`src/rtl/memunit_if.sv`:
```
// memunit_if: shared EEI widths and the core-side memory bus between memunit and the MMIO controller.
package eei;
    localparam int XLEN = 64;
    localparam int MEMBUS_DATA_WIDTH = 64;
endpackage

interface Membus #(
    parameter int DW = eei::MEMBUS_DATA_WIDTH,
    parameter int AW = eei::XLEN
);
    logic            valid;
    logic            ready;
    logic [AW-1:0]   addr;
    logic            wen;
    logic [DW-1:0]   wdata;
    logic [DW/8-1:0] wmask;
    logic            rvalid;
    logic [DW-1:0]   rdata;
    modport master (output valid, addr, wen, wdata, wmask, input ready, rvalid, rdata);
    modport slave  (input valid, addr, wen, wdata, wmask, output ready, rvalid, rdata);
endinterface

```
`src/rtl/memunit.sv`:
```
// memunit: EX/MEM load/store unit; issues one aligned bus word request per access and extends load data.
module memunit #(
    parameter int XLEN = eei::XLEN,
    parameter int MEMBUS_DATA_WIDTH = eei::MEMBUS_DATA_WIDTH
) (
    input  logic            clk,
    input  logic            rst,
    input  logic            valid,
    input  logic            is_new,
    input  logic            is_load,
    input  logic            is_store,
    input  logic [2:0]      funct3,
    input  logic [XLEN-1:0] addr,
    input  logic [XLEN-1:0] wsrc,
    output logic [XLEN-1:0] rdata,
    output logic            stall,
    output logic            misaligned,
    Membus.master           membus
);
    localparam int MW = MEMBUS_DATA_WIDTH / 8;

    typedef enum logic [1:0] {INIT, WAIT_READY, WAIT_VALID} state_t;

    state_t                       state_q, state_d;
    logic [XLEN-1:0]              req_addr_q, req_addr_d;
    logic                         req_wen_q, req_wen_d;
    logic [2:0]                   req_funct3_q, req_funct3_d;
    logic [MEMBUS_DATA_WIDTH-1:0] req_wdata_q, req_wdata_d;
    logic [MW-1:0]                req_wmask_q, req_wmask_d;
    logic [XLEN-1:0]              rdata_q, rdata_d;
    logic                         memop, stall_c, req_active, load_done;
    logic [2:0]                   off;
    logic [MW-1:0]                wmask_c;
    logic [MEMBUS_DATA_WIDTH-1:0] word;
    logic [XLEN-1:0]              ld;

    assign off = addr[2:0];
    assign misaligned = valid && (is_load || is_store) &&
        ((funct3[1:0] == 2'b01 && addr[0]) ||
         (funct3[1:0] == 2'b10 && addr[1:0] != 2'b00) ||
         (funct3[1:0] == 2'b11 && addr[2:0] != 3'b000) ||
         funct3 == 3'b111 || (is_store && funct3[2]));
    assign memop = valid && (is_load || is_store) && !misaligned;

    assign wmask_c = funct3[1:0] == 2'b00 ? MW'(1) << off :
                     funct3[1:0] == 2'b01 ? MW'(3) << off :
                     funct3[1:0] == 2'b10 ? MW'(15) << off : {MW{1'b1}};

    // Bus returns the whole aligned word; bring the addressed bytes down to bit 0.
    assign word = membus.rdata >> {req_addr_q[2:0], 3'b000};
    assign ld = req_funct3_q == 3'b000 ? {{(XLEN-8){word[7]}}, word[7:0]} :
                req_funct3_q == 3'b001 ? {{(XLEN-16){word[15]}}, word[15:0]} :
                req_funct3_q == 3'b010 ? {{(XLEN-32){word[31]}}, word[31:0]} :
                req_funct3_q == 3'b100 ? XLEN'(word[7:0]) :
                req_funct3_q == 3'b101 ? XLEN'(word[15:0]) :
                req_funct3_q == 3'b110 ? XLEN'(word[31:0]) : word[XLEN-1:0];

    always_comb begin
        state_d      = state_q;
        req_addr_d   = req_addr_q;
        req_wen_d    = req_wen_q;
        req_funct3_d = req_funct3_q;
        req_wdata_d  = req_wdata_q;
        req_wmask_d  = req_wmask_q;
        rdata_d      = rdata_q;
        stall_c      = 1'b0;
        case (state_q)
            INIT: begin
                stall_c = memop && is_new;
                if (memop && is_new) begin
                    state_d      = WAIT_READY;
                    req_addr_d   = addr;
                    req_wen_d    = is_store;
                    req_funct3_d = funct3;
                    req_wdata_d  = MEMBUS_DATA_WIDTH'(wsrc) << {off, 3'b000};
                    req_wmask_d  = wmask_c;
                end
            end
            WAIT_READY: begin
                stall_c = 1'b1;
                if (membus.ready) state_d = WAIT_VALID;
            end
            WAIT_VALID: begin
                stall_c = !membus.rvalid;
                if (membus.rvalid) begin
                    state_d = INIT;
                    if (!req_wen_q) rdata_d = ld;
                end
            end
            default: state_d = INIT;
        endcase
    end

    always_ff @(posedge clk or negedge rst) begin
        if (!rst) begin
            state_q      <= INIT;
            req_addr_q   <= '0;
            req_wen_q    <= 1'b0;
            req_funct3_q <= '0;
            req_wdata_q  <= '0;
            req_wmask_q  <= '0;
            rdata_q      <= '0;
        end else begin
            state_q      <= state_d;
            req_addr_q   <= req_addr_d;
            req_wen_q    <= req_wen_d;
            req_funct3_q <= req_funct3_d;
            req_wdata_q  <= req_wdata_d;
            req_wmask_q  <= req_wmask_d;
            rdata_q      <= rdata_d;
        end
    end

    assign req_active = state_q == WAIT_READY;
    assign load_done  = state_q == WAIT_VALID && membus.rvalid && !req_wen_q;
    // Reset must drop stall even while a fresh memop is still presented in INIT.
    assign stall = rst && stall_c;
    assign rdata = load_done ? ld : rdata_q;

    assign membus.valid = req_active;
    assign membus.addr  = req_active ? {req_addr_q[XLEN-1:3], 3'b000} : '0;
    assign membus.wen   = req_active && req_wen_q;
    assign membus.wdata = req_active ? req_wdata_q : '0;
    assign membus.wmask = req_active ? req_wmask_q : '0;
endmodule
```
`src/flat_wrapper.sv`:
```
// flat-port wrapper written by rule: the top's interface ports become plain ports
module memunit_flat 
#(
    parameter int XLEN = eei::XLEN,
    parameter int MEMBUS_DATA_WIDTH = eei::MEMBUS_DATA_WIDTH
)
  (clk, rst, valid, is_new, is_load, is_store, funct3, addr, wsrc, rdata, stall, misaligned, membus_valid, membus_addr, membus_wen, membus_wdata, membus_wmask, membus_ready, membus_rvalid, membus_rdata);
  Membus membus_i ();
  input  logic clk;
  input  logic rst;
  input  logic valid;
  input  logic is_new;
  input  logic is_load;
  input  logic is_store;
  input  logic [2:0] funct3;
  input  logic [XLEN-1:0] addr;
  input  logic [XLEN-1:0] wsrc;
  output logic [XLEN-1:0] rdata;
  output logic stall;
  output logic misaligned;
  output wire logic [$bits(membus_i.valid)-1:0] membus_valid;
  output wire logic [$bits(membus_i.addr)-1:0] membus_addr;
  output wire logic [$bits(membus_i.wen)-1:0] membus_wen;
  output wire logic [$bits(membus_i.wdata)-1:0] membus_wdata;
  output wire logic [$bits(membus_i.wmask)-1:0] membus_wmask;
  input wire logic [$bits(membus_i.ready)-1:0] membus_ready;
  input wire logic [$bits(membus_i.rvalid)-1:0] membus_rvalid;
  input wire logic [$bits(membus_i.rdata)-1:0] membus_rdata;
  assign membus_valid = membus_i.valid;
  assign membus_addr = membus_i.addr;
  assign membus_wen = membus_i.wen;
  assign membus_wdata = membus_i.wdata;
  assign membus_wmask = membus_i.wmask;
  assign membus_i.ready = membus_ready;
  assign membus_i.rvalid = membus_rvalid;
  assign membus_i.rdata = membus_rdata;
  memunit #(.XLEN(XLEN), .MEMBUS_DATA_WIDTH(MEMBUS_DATA_WIDTH)) u_core (.clk(clk), .rst(rst), .valid(valid), .is_new(is_new), .is_load(is_load), .is_store(is_store), .funct3(funct3), .addr(addr), .wsrc(wsrc), .rdata(rdata), .stall(stall), .misaligned(misaligned), .membus(membus_i));
endmodule
```
`config.mk`:
```
export PLATFORM = asap7
export DESIGN_NAME = memunit_flat
export DESIGN_NICKNAME = d
export VERILOG_FILES = /design/src/rtl/memunit_if.sv /design/src/rtl/memunit.sv /design/src/flat_wrapper.sv
export SDC_FILE = /design/constraint.sdc
export NUM_CORES = 1
export LEC_CHECK = 0
export BUFFER_PORTS_ARGS = -buffer_cell BUFx2_ASAP7_75t_R
export CORE_MARGIN = 1.5
export CORE_UTILIZATION = 42
export CORNER = TC
export DETAILED_ROUTE_END_ITERATION = 12
export PLACE_DENSITY = 0.67
export SLEW_MARGIN = 20
export SYNTH_ARGS = -nofsm -noshare
export SYNTH_HDL_FRONTEND = slang
export SYNTH_SLANG_ARGS = --single-unit
```
`constraint.sdc`:
```
# times in ps, capacitances in fF
create_clock -name clk -period 470 [get_ports clk]
set_input_delay 94 -clock clk [delete_from_list [all_inputs] [get_ports clk]]
set_output_delay 94 -clock clk [all_outputs]
set_load 5 [all_outputs]
```
==> flow_summary.toml, run 1 <==
[status]
status = "finished with violations"
violations = "setup timing"

[synthesis]
synth_top_area_share_pct = 38.0
synth_xor_area_share_pct = 0
ys_ff_latch = 206
yosys_warnings = 1
synth-simple-area-share_pct = 22.4
synth_cells = 1557
synth.largest_area_cell = "DFFASRHQNx1"
synth.distinct_cells = 36
synth_compound_area_share_pct = 31.7
yosysSeqAreaShare_pct = 38.0
synth_area_sq_um = 206
syn_avg_cell_area_sq_um = 0.132
synth_comb_area_leader = "compound AO/OA/AOI/OAI gates"
synthTopCellsByArea = "DFFASRHQNx1 (38%), AO21x1 (8.9%), NOR2x1 (7.8%), OA211x2 (5.2%), AND2x2 (5.0%)"
synth_fa_ha_area_share_pct = 0

[placement]
dp_slack_ps = 4.66
dp.cells = 2230
globalplace.congestion = 0.612
dp_hpwl_mm = 4.94
portBuffers = 403

[die]
coreArea_sq_um = 483
die_h_microns = 25.1
initial_utilization_pct = 42.6
die_w_microns = 25.1
io-pin-count = 407
dieArea_sq_um = 631
rows = 81

[setup_path]
cp-start-kind = "flop"
crit_required_ps = 376
crit_fanout = 6
worstSetupPathType = "flop to output pin"
critical_path_arrival_ps = 420
worstSetupEndpointType = "output pin"

[finish]
fin_cells = 2312
area_growth_pct = 25.5
nNetsFinal = 2347
fin_util_pct = 53.4
num_antenna_cells = 0
drive_gt1_share_pct = 38.0

[timing]
drv_slew = 0
slew-limit-headroom_pct = 33.8
worst_pin_slew_ps = 212
holdWs_ps = 13.6
fmax_mhz = 1940
finalHoldViolCount = 0
period_needed_ps = 514
fin_skew_ps = 8.08
setup_slack_ps = -44.4
grt_setup_unrepaired = "yes"
period_share_pct = 109
setup_viol = 62

[routing]
ant_nets = 0
routedWlPerCell_microns = 2.84
dr.pass1.iters = 4
viasPerCell = 7.71
vias = 17800
drt_iter0_markers = 411
drt_wl_total_mm = 6.56
drc = 0

[global_routing]
grt_usage_pct = 11.9
grt_pass1_wl_mm = 9.54
grt_max_degree = 140
grt_pass1_vias = 15600
grt-ovfl-total = 0

[run]
maxCapViolCount = 0

[hold_path]
hold_path_class = "primary input to asynchronous set/reset pin"

[clocking]
cts.sinks = 206
numCtsBuffers = 14
cts_max_level = 1
ctsLongestPathBuffers = 3
cts_tree = "done"
clock_latency_ps = 84
path_clk_slew_ps = 16
clockRootBuffer = "BUFx8"

[power_and_ir_drop]
leakage_nw = 203
p_per_area_mw_per_mm2 = 10600
power_mw = 2.73
vdd.ir_drop.worst_mv = 9.00
[metal layers]
| layer | wire [microns] | share of wire, % | vias up | GRT usage [%] |
|---|---|---|---|---|
| M1 | - | - | 6318 | - |
| M2 | 2310 | 35 | 9741 | 27.3 |
| M3 | 2910 | 44 | 1497 | 21.7 |
| M4 | 930 | 14 | 279 | 5.42 |
| M5 | 413 | 6.3 | 2 | 4.43 |
| M6 | 0 | 0 | 0 | 0 |
| M7 | 0 | 0 | - | 0 |
[registers in the layout (all words and copies together), names as in the netlist]
signal / count
u_core.rdata_q: 64
u_core.req_addr_q: 64
u_core.req_funct3_q: 3
u_core.req_wdata_q: 64
u_core.req_wen_q: 1
u_core.req_wmask_q: 8
u_core.state_q: 2
[per-stage QoR]
step	area (sq um)	TNS (ps)
after detailed placement	243	0
after global routing	258	-2732
final	258	-2035
after CTS	256	-3557
after global placement	243	0
after floorplan	215	0
[cells in the mapped netlist]
library cell,instances
AND4x1,3
AO32x1,9
AND2x2,117
TIEHIx1,1
NAND2x1,104
OR3x1,30
AO221x1,13
NOR2x2,1
INVx1,90
OR2x2,8
OAI22x1,7
NAND3x2,1
BUFx6f,9
OA211x2,92
DFFASRHQNx1,206
AND2x4,1
OR4x1,2
AOI221x1,1
AOI22x1,51
AOI21x1,69
NOR2x1,184
AOI211x1,13
AO31x2,1
AO21x2,7
BUFx4f,4
OA21x2,46
BUFx3,18
BUFx12f,2
OAI21x1,60
AND3x1,67
BUFx2,116
AND3x4,1
TIELOx1,1
AO22x1,11
NAND2x2,1
AO21x1,210
[cells by family (layout without fill, tap and decap cells)]
kind of cell,Yosys count,in the layout
flip-flops,206,206
AO/OA/AOI/OAI,590,590
AND/OR/NAND/NOR,520,520
other,2,209
buffers and inverters,239,625
[worst max-delay path, stage by stage (launching register included)]
cell	delay [ps]
DFFASRHQNx1	76
BUFx6f	31
OA211x2	37
OR3x1	35
AND2x4	23
OA211x2	48
BUFx6f	32
AOI22x1	19
BUFx3	32
[area by class of cell]
cell class / count / area (sq um)
Timing Repair Buffer: 513 / 45.2
Clock buffer: 18 / 4.83
Tap cell: 162 / 4.72
Multi-Input combinational cell: 1110 / 111
Clock inverter: 4 / 0.598
Sequential cell: 206 / 78.1
Inverter: 90 / 3.97
Fill cell: 2532 / 225
Tie cell: 209 / 9.14
[cell usage in the layout, fill, tap and decap left out, drive strengths merged, types with 2 or more instances in the layout]
master	instances
AND2	118
AND3	68
AND4	3
AO21	217
AO22	11
AO221	13
AO32	9
AOI21	69
AOI211	13
AOI22	51
BUF	531
DFFASRHQN	206
INV	93
NAND2	105
NOR2	185
OA21	46
OA211	92
OAI21	60
OAI22	7
OR2	8
OR3	30
OR4	2
TIEHI	206
TIELO	3
[path summary, 6_finish.rpt]
kind	start	end	slack (ps)	cells past startpoint
max	u_core.req_addr_q[0]	rdata[18]	-44	8
min	rst	u_core.rdata_q[53]	14	1
max reg2reg	u_core.req_addr_q[0]	u_core.rdata_q[37]	105	9
min reg2reg	u_core.rdata_q[29]	u_core.rdata_q[29]	54	1
max in group asynchronous	rst	u_core.req_addr_q[6]	278	3
min in group clk	membus_ready	u_core.state_q[0]	20	2
[timing repair]
item / CTS / global route
setup buffers: 32 / 10
pin swaps: 47 / 26
setup endpoints to repair: 166 / 167
gates cloned: 17 / 1
hold buffers: 0 / 0
gates resized for setup: 123 / 17
[power by group]
part	switching, mW	total, mW	internal (mW)
logic	0.782	1.42	0.638
clock network	0.194	0.414	0.220
registers	0.135	0.897	0.762
total	1.11	2.73	1.62
Power figures use the tool's default switching activity.
==> run 2: changes to the inputs <==
PLACE_DENSITY = 0.66   (was 0.67)
==> run 2 against run 1 <==
Net effect:
- the flow still finishes with violations (setup timing)
- via count hardly changed
- sequential power hardly changed
- clock skew hardly changed
- wire length is 0.85% higher
- cell area is 0.38% higher
- count of clock-buffer cells in the layout is 1 higher
- worst setup slack worse by 9.0 ps
- die area stayed put
- sequential share of layout area is 0.11 points lower
- core utilization is 0.20 points higher
- critical path depth stayed put
- critical path type unchanged
==> flow_summary.toml, run 2 (same netlist as run 1, synthesis figures left out) <==
[status]
status = "finished with violations"
violations = "setup timing"

[clocking]
path_clk_slew_ps = 20
cts_max_level = 1
clockRootBuffer = "BUFx8"
clock_latency_ps = 86
cts.sinks = 206
cts_tree = "done"
numCtsBuffers = 15
ctsLongestPathBuffers = 3

[placement]
portBuffers = 403
dp.cells = 2230
dp_hpwl_mm = 4.93
globalplace.congestion = 0.626
place_area_sq_um = 242
dp_slack_ps = 17.1

[setup_path]
reg2reg_from = "u_core.req_addr_q[0]"
path_cells = "BUFx3 > INVx3 > BUFx8 > OA211x2 > OA21x2 > OA211x2 > OAI22x1 > BUFx3"
reg2reg_slack_ps = 105
rr_endpoint = "u_core.rdata_q[13]"
critical_path.slowest_cell = "OA211x2"
critical_path_arrival_ps = 429
rr_worst_depth = 9
worstSetupEndpointType = "output pin"
crit_required_ps = 376
crit_fanout = 53
cpPeakStageDelay_ps = 69
cp-start-kind = "flop"
worstSetupPathType = "flop to output pin"

[timing]
grt_setup_unrepaired = "yes"
worst_pin_slew_ps = 222
fmax_mhz = 1910
drv_slew = 0
setup_slack_ps = -53.5
fin_skew_ps = 8.03
slew-limit-headroom_pct = 30.8
period_needed_ps = 523
final.setup.tns_ps = -2630
setup_viol = 63
finalHoldViolCount = 0
holdWs_ps = 5.14
period_share_pct = 111

[routing]
viasPerCell = 7.71
ant_nets = 0
drc = 0
dr.pass1.iters = 4
drt_wl_total_mm = 6.62
routedWlPerCell_microns = 2.86
drt_iter0_markers = 555
vias = 17800

[finish]
fin_cells = 2314
num_antenna_cells = 0
mostFrequentLayoutCells = "BUFx2 (340), AO21x1 (208), DFFASRHQNx1 (206), TIEHIx1 (206), NOR2x1 (183)"
nNetsFinal = 2346
regArea_sq_um = 78.1
drive_gt1_share_pct = 38.2
multi_input_area_sq_um = 111
fin_util_pct = 53.6
reg_top3 = "u_core.rdata_q: 64 flops, u_core.req_addr_q: 64 flops, u_core.req_wdata_q: 64 flops"
final_common_cell = "BUFx2"
area_growth_pct = 25.9
fin_area_sq_um = 259
nFillCells = 2556

[power_and_ir_drop]
leakage_nw = 204
power_mw = 2.77
p_per_area_mw_per_mm2 = 10700
vdd.ir_drop.worst_mv = 10.5

[run]
maxCapViolCount = 0

[global_routing]
grt_max_degree = 120
grt_pass1_vias = 15700
grt_usage_pct = 12.0
grt-ovfl-total = 0
grt_pass1_wl_mm = 9.67

[die]
dieArea_sq_um = 631
die_h_microns = 25.1
coreArea_sq_um = 483
rows = 81
initial_utilization_pct = 42.6
die_w_microns = 25.1
io-pin-count = 407

[hold_path]
hold_path_class = "primary input to asynchronous set/reset pin"
## run 2: cell types whose count changed in the layout (fill, tap and decap cells not counted), sizes merged
cell and delta:
INV +2, BUF -1, CKINVDC +1
## run 2: area by class of cell
type / count / share of cell area (%)
Multi-Input combinational cell: 1110 / 43.0
Clock buffer: 19 / 1.85
Inverter: 90 / 1.54
Clock inverter: 7 / 0.467
Tap cell: 162 / 1.82
Timing Repair Buffer: 511 / 17.6
Tie cell: 209 / 3.53
Sequential cell: 206 / 30.2
## run 2: worst max path at each step
stage	slack (ps)	endpoint	start
floorplan	59	rdata[10]	u_core.req_addr_q[1]
CTS	-48	rdata[33]	u_core.req_addr_q[1]
finish	-53	rdata[27]	u_core.req_addr_q[0]
global placement	21	rdata[46]	membus_rdata[47]
detailed placement	17	rdata[44]	u_core.req_addr_q[1]
global route	-63	rdata[54]	u_core.req_addr_q[1]
## run 2: per-layer routing
layer	track usage [%]	vias up	share of wire [%]	wire, microns
M1	-	6319	-	-
M2	27.3	9746	35	2300
M3	22.5	1502	45	3000
M4	5.78	275	14	955
M5	3.88	6	5.3	353
M6	0	0	0.11	7
M7	0	-	0	0
## run 2: timing repair
action | CTS | global route
cloned | 9 | 4
pin swaps | 34 | 25
setup buffers | 30 | 14
gates resized for setup | 121 | 25
hold buffers | 0 | 0
endpoints found under the setup margin | 144 | 136
## run 2: worst max-delay path, delay by kind of cell (launching register included)
family / cells / cell delay [ps]
DFF: 1 / 61
buffers and inverters: 4 / 105
AOI/OAI and AO/OA: 4 / 146
## run 2: power by group
part,internal (mW),switching [mW]
clock network,0.223,0.210
registers,0.762,0.134
logic,0.647,0.789
==> run 3: changes to the inputs <==
PLACE_DENSITY = 0.68   (was 0.66)
clock period = 450 ps   (was 470 ps; I/O delays follow)
==> run 3 against run 2 <==
Net effect:
- the flow still finishes with violations (setup timing)
- core utilization up 1.0 points
- total power up 7.4%
- critical path depth up 2
- hold slack better by 6.8 ps
- clock skew up 0.065 ps
- critical endpoint is now rdata[19]
==> flow_summary.toml, run 3 (same netlist as run 1, synthesis figures left out) <==
[global_routing]
busiest_layer = "M2"
m3_usage_pct = 22.1
grt_pass1_wl_mm = 9.65
grt_pass1_vias = 15600
grt-ovfl-total = 0
grt_max_degree = 150
m2_usage_pct = 27.2
grt_use_m4_pct = 5.77
grt_usage_pct = 12.0

[timing]
finalHoldViolCount = 0
drv_slew = 0
grt_setup_unrepaired = "yes"
setup_slack_ps = -63.0
setup_viol = 63
final.setup.tns_ps = -3274
period_share_pct = 114
fmax_mhz = 1950
worst_pin_slew_ps = 184
fin_skew_ps = 8.09
period_needed_ps = 513
slew-limit-headroom_pct = 42.4

[finish]
fin_cells = 2336
nNetsFinal = 2369
nFillCells = 2501
drive_gt1_share_pct = 39.0
final_common_cell = "BUFx2"
regArea_sq_um = 78.1
mostFrequentLayoutCells = "BUFx2 (340), AO21x1 (209), DFFASRHQNx1 (206), TIEHIx1 (206), NOR2x1 (183)"
num_antenna_cells = 0
multi_input_area_sq_um = 112
area_growth_pct = 28.4
reg_top3 = "u_core.rdata_q: 64 flops, u_core.req_addr_q: 64 flops, u_core.req_wdata_q: 64 flops"

[run]
maxCapViolCount = 0

[clocking]
clockRootBuffer = "BUFx8"
cts_max_level = 1
cts.sinks = 206
cts_tree = "done"
ctsLongestPathBuffers = 3
path_clk_slew_ps = 16
numCtsBuffers = 15
clock_latency_ps = 84

[status]
status = "finished with violations"
violations = "setup timing"

[setup_path]
crit_top_cell = "BUFx6f"
cpPeakStageDelay_ps = 59
worstSetupPathType = "flop to output pin"
cp-start-kind = "flop"
crit_required_ps = 360
critical_path.slowest_cell = "DFFASRHQNx1"
worstSetupEndpointType = "output pin"
path_cells = "BUFx6f > BUFx6f > NAND2x1 > OA211x2 > OR3x1 > AND2x4 > OA211x2 > BUFx6f > AOI22x1 > BUFx3"
path_buf_inv = 4
critical_path_arrival_ps = 423
crit_fanout = 7
path_delay_family = "compound AO/OA/AOI/OAI gates"

[placement]
globalplace.congestion = 0.602
dp_hpwl_mm = 4.90
dp.cells = 2229
portBuffers = 403

[power_and_ir_drop]
leakage_nw = 213
vdd.ir_drop.worst_mv = 10.4
power_mw = 2.97
p_per_area_mw_per_mm2 = 11300

[die]
dieArea_sq_um = 631
die_w_microns = 25.1
coreArea_sq_um = 483
die_h_microns = 25.1
rows = 81
initial_utilization_pct = 42.6
io-pin-count = 407

[routing]
ant_nets = 0
dr.pass1.iters = 4
routedWlPerCell_microns = 2.87
vias = 18100
drt_wl_total_mm = 6.71
drc = 0
drt_iter0_markers = 543
viasPerCell = 7.75

[hold_path]
hold_path_class = "primary input to asynchronous set/reset pin"
[run 3: final timing paths]
check / start / to / slack, ps / cells after the start
max reg2reg: u_core.req_addr_q[1] / u_core.rdata_q[40] / 82 / 11
min in group clk: membus_ready / u_core.state_q[0] / 19 / 2
max in group asynchronous: rst / u_core.req_wdata_q[27] / 266 / 3
min: rst / u_core.rdata_q[14] / 12 / 1
max: u_core.req_addr_q[1] / rdata[19] / -63 / 10
min reg2reg: u_core.rdata_q[27] / u_core.rdata_q[27] / 54 / 1
[run 3: power breakdown]
part | switching [mW] | internal, mW | total [mW] | leakage [nW]
Combinational | 0.842 | 0.725 | 1.57 | 168
Clock | 0.215 | 0.251 | 0.465 | 8.77
Sequential | 0.141 | 0.796 | 0.937 | 36.6
Total | 1.20 | 1.77 | 2.97 | 213
[run 3: layout make-up]
class,instances,area share [%]
Tie cell,209,3.46
Tap cell,162,1.79
Sequential cell,206,29.6
Clock inverter,5,0.348
Inverter,90,1.52
Multi-Input combinational cell,1110,42.5
Timing Repair Buffer,534,18.8
Clock buffer,20,1.98
[run 3: routing by layer]
layer  wire (microns)  vias up
M7                  0        -
M5                418        4
M6                  0        2
M1                  -     6364
M4               1020      320
M3               3000     1553
M2               2270     9851
[run 3: through the flow]
step / cell area (sq um) / hold slack (ps) / util (%) / setup WS (ps)
6_report: 264 / 11.9 / 54.6 / -63.0
5_1_grt: 264 / 8.72 / 54.6 / -73.5
4_1_cts: 259 / 11.3 / 53.5 / -58.3
3_5_place_dp: 243 / 54.0 / 50.3 / -3.76
3_3_place_gp: 243 / 53.6 / 50.3 / 3.03
2_1_floorplan: 215 / 56.7 / - / 43.4
[run 3: what timing repair did]
| action | 4_1_cts | 5_1_grt |
|---|---|---|
| pin swaps | 60 | 40 |
| gates resized for setup | 125 | 40 |
| cloned | 16 | 9 |
| setup buffers | 37 | 19 |
| endpoints found under the setup margin | 163 | 151 |
| hold buffers | 0 | 0 |
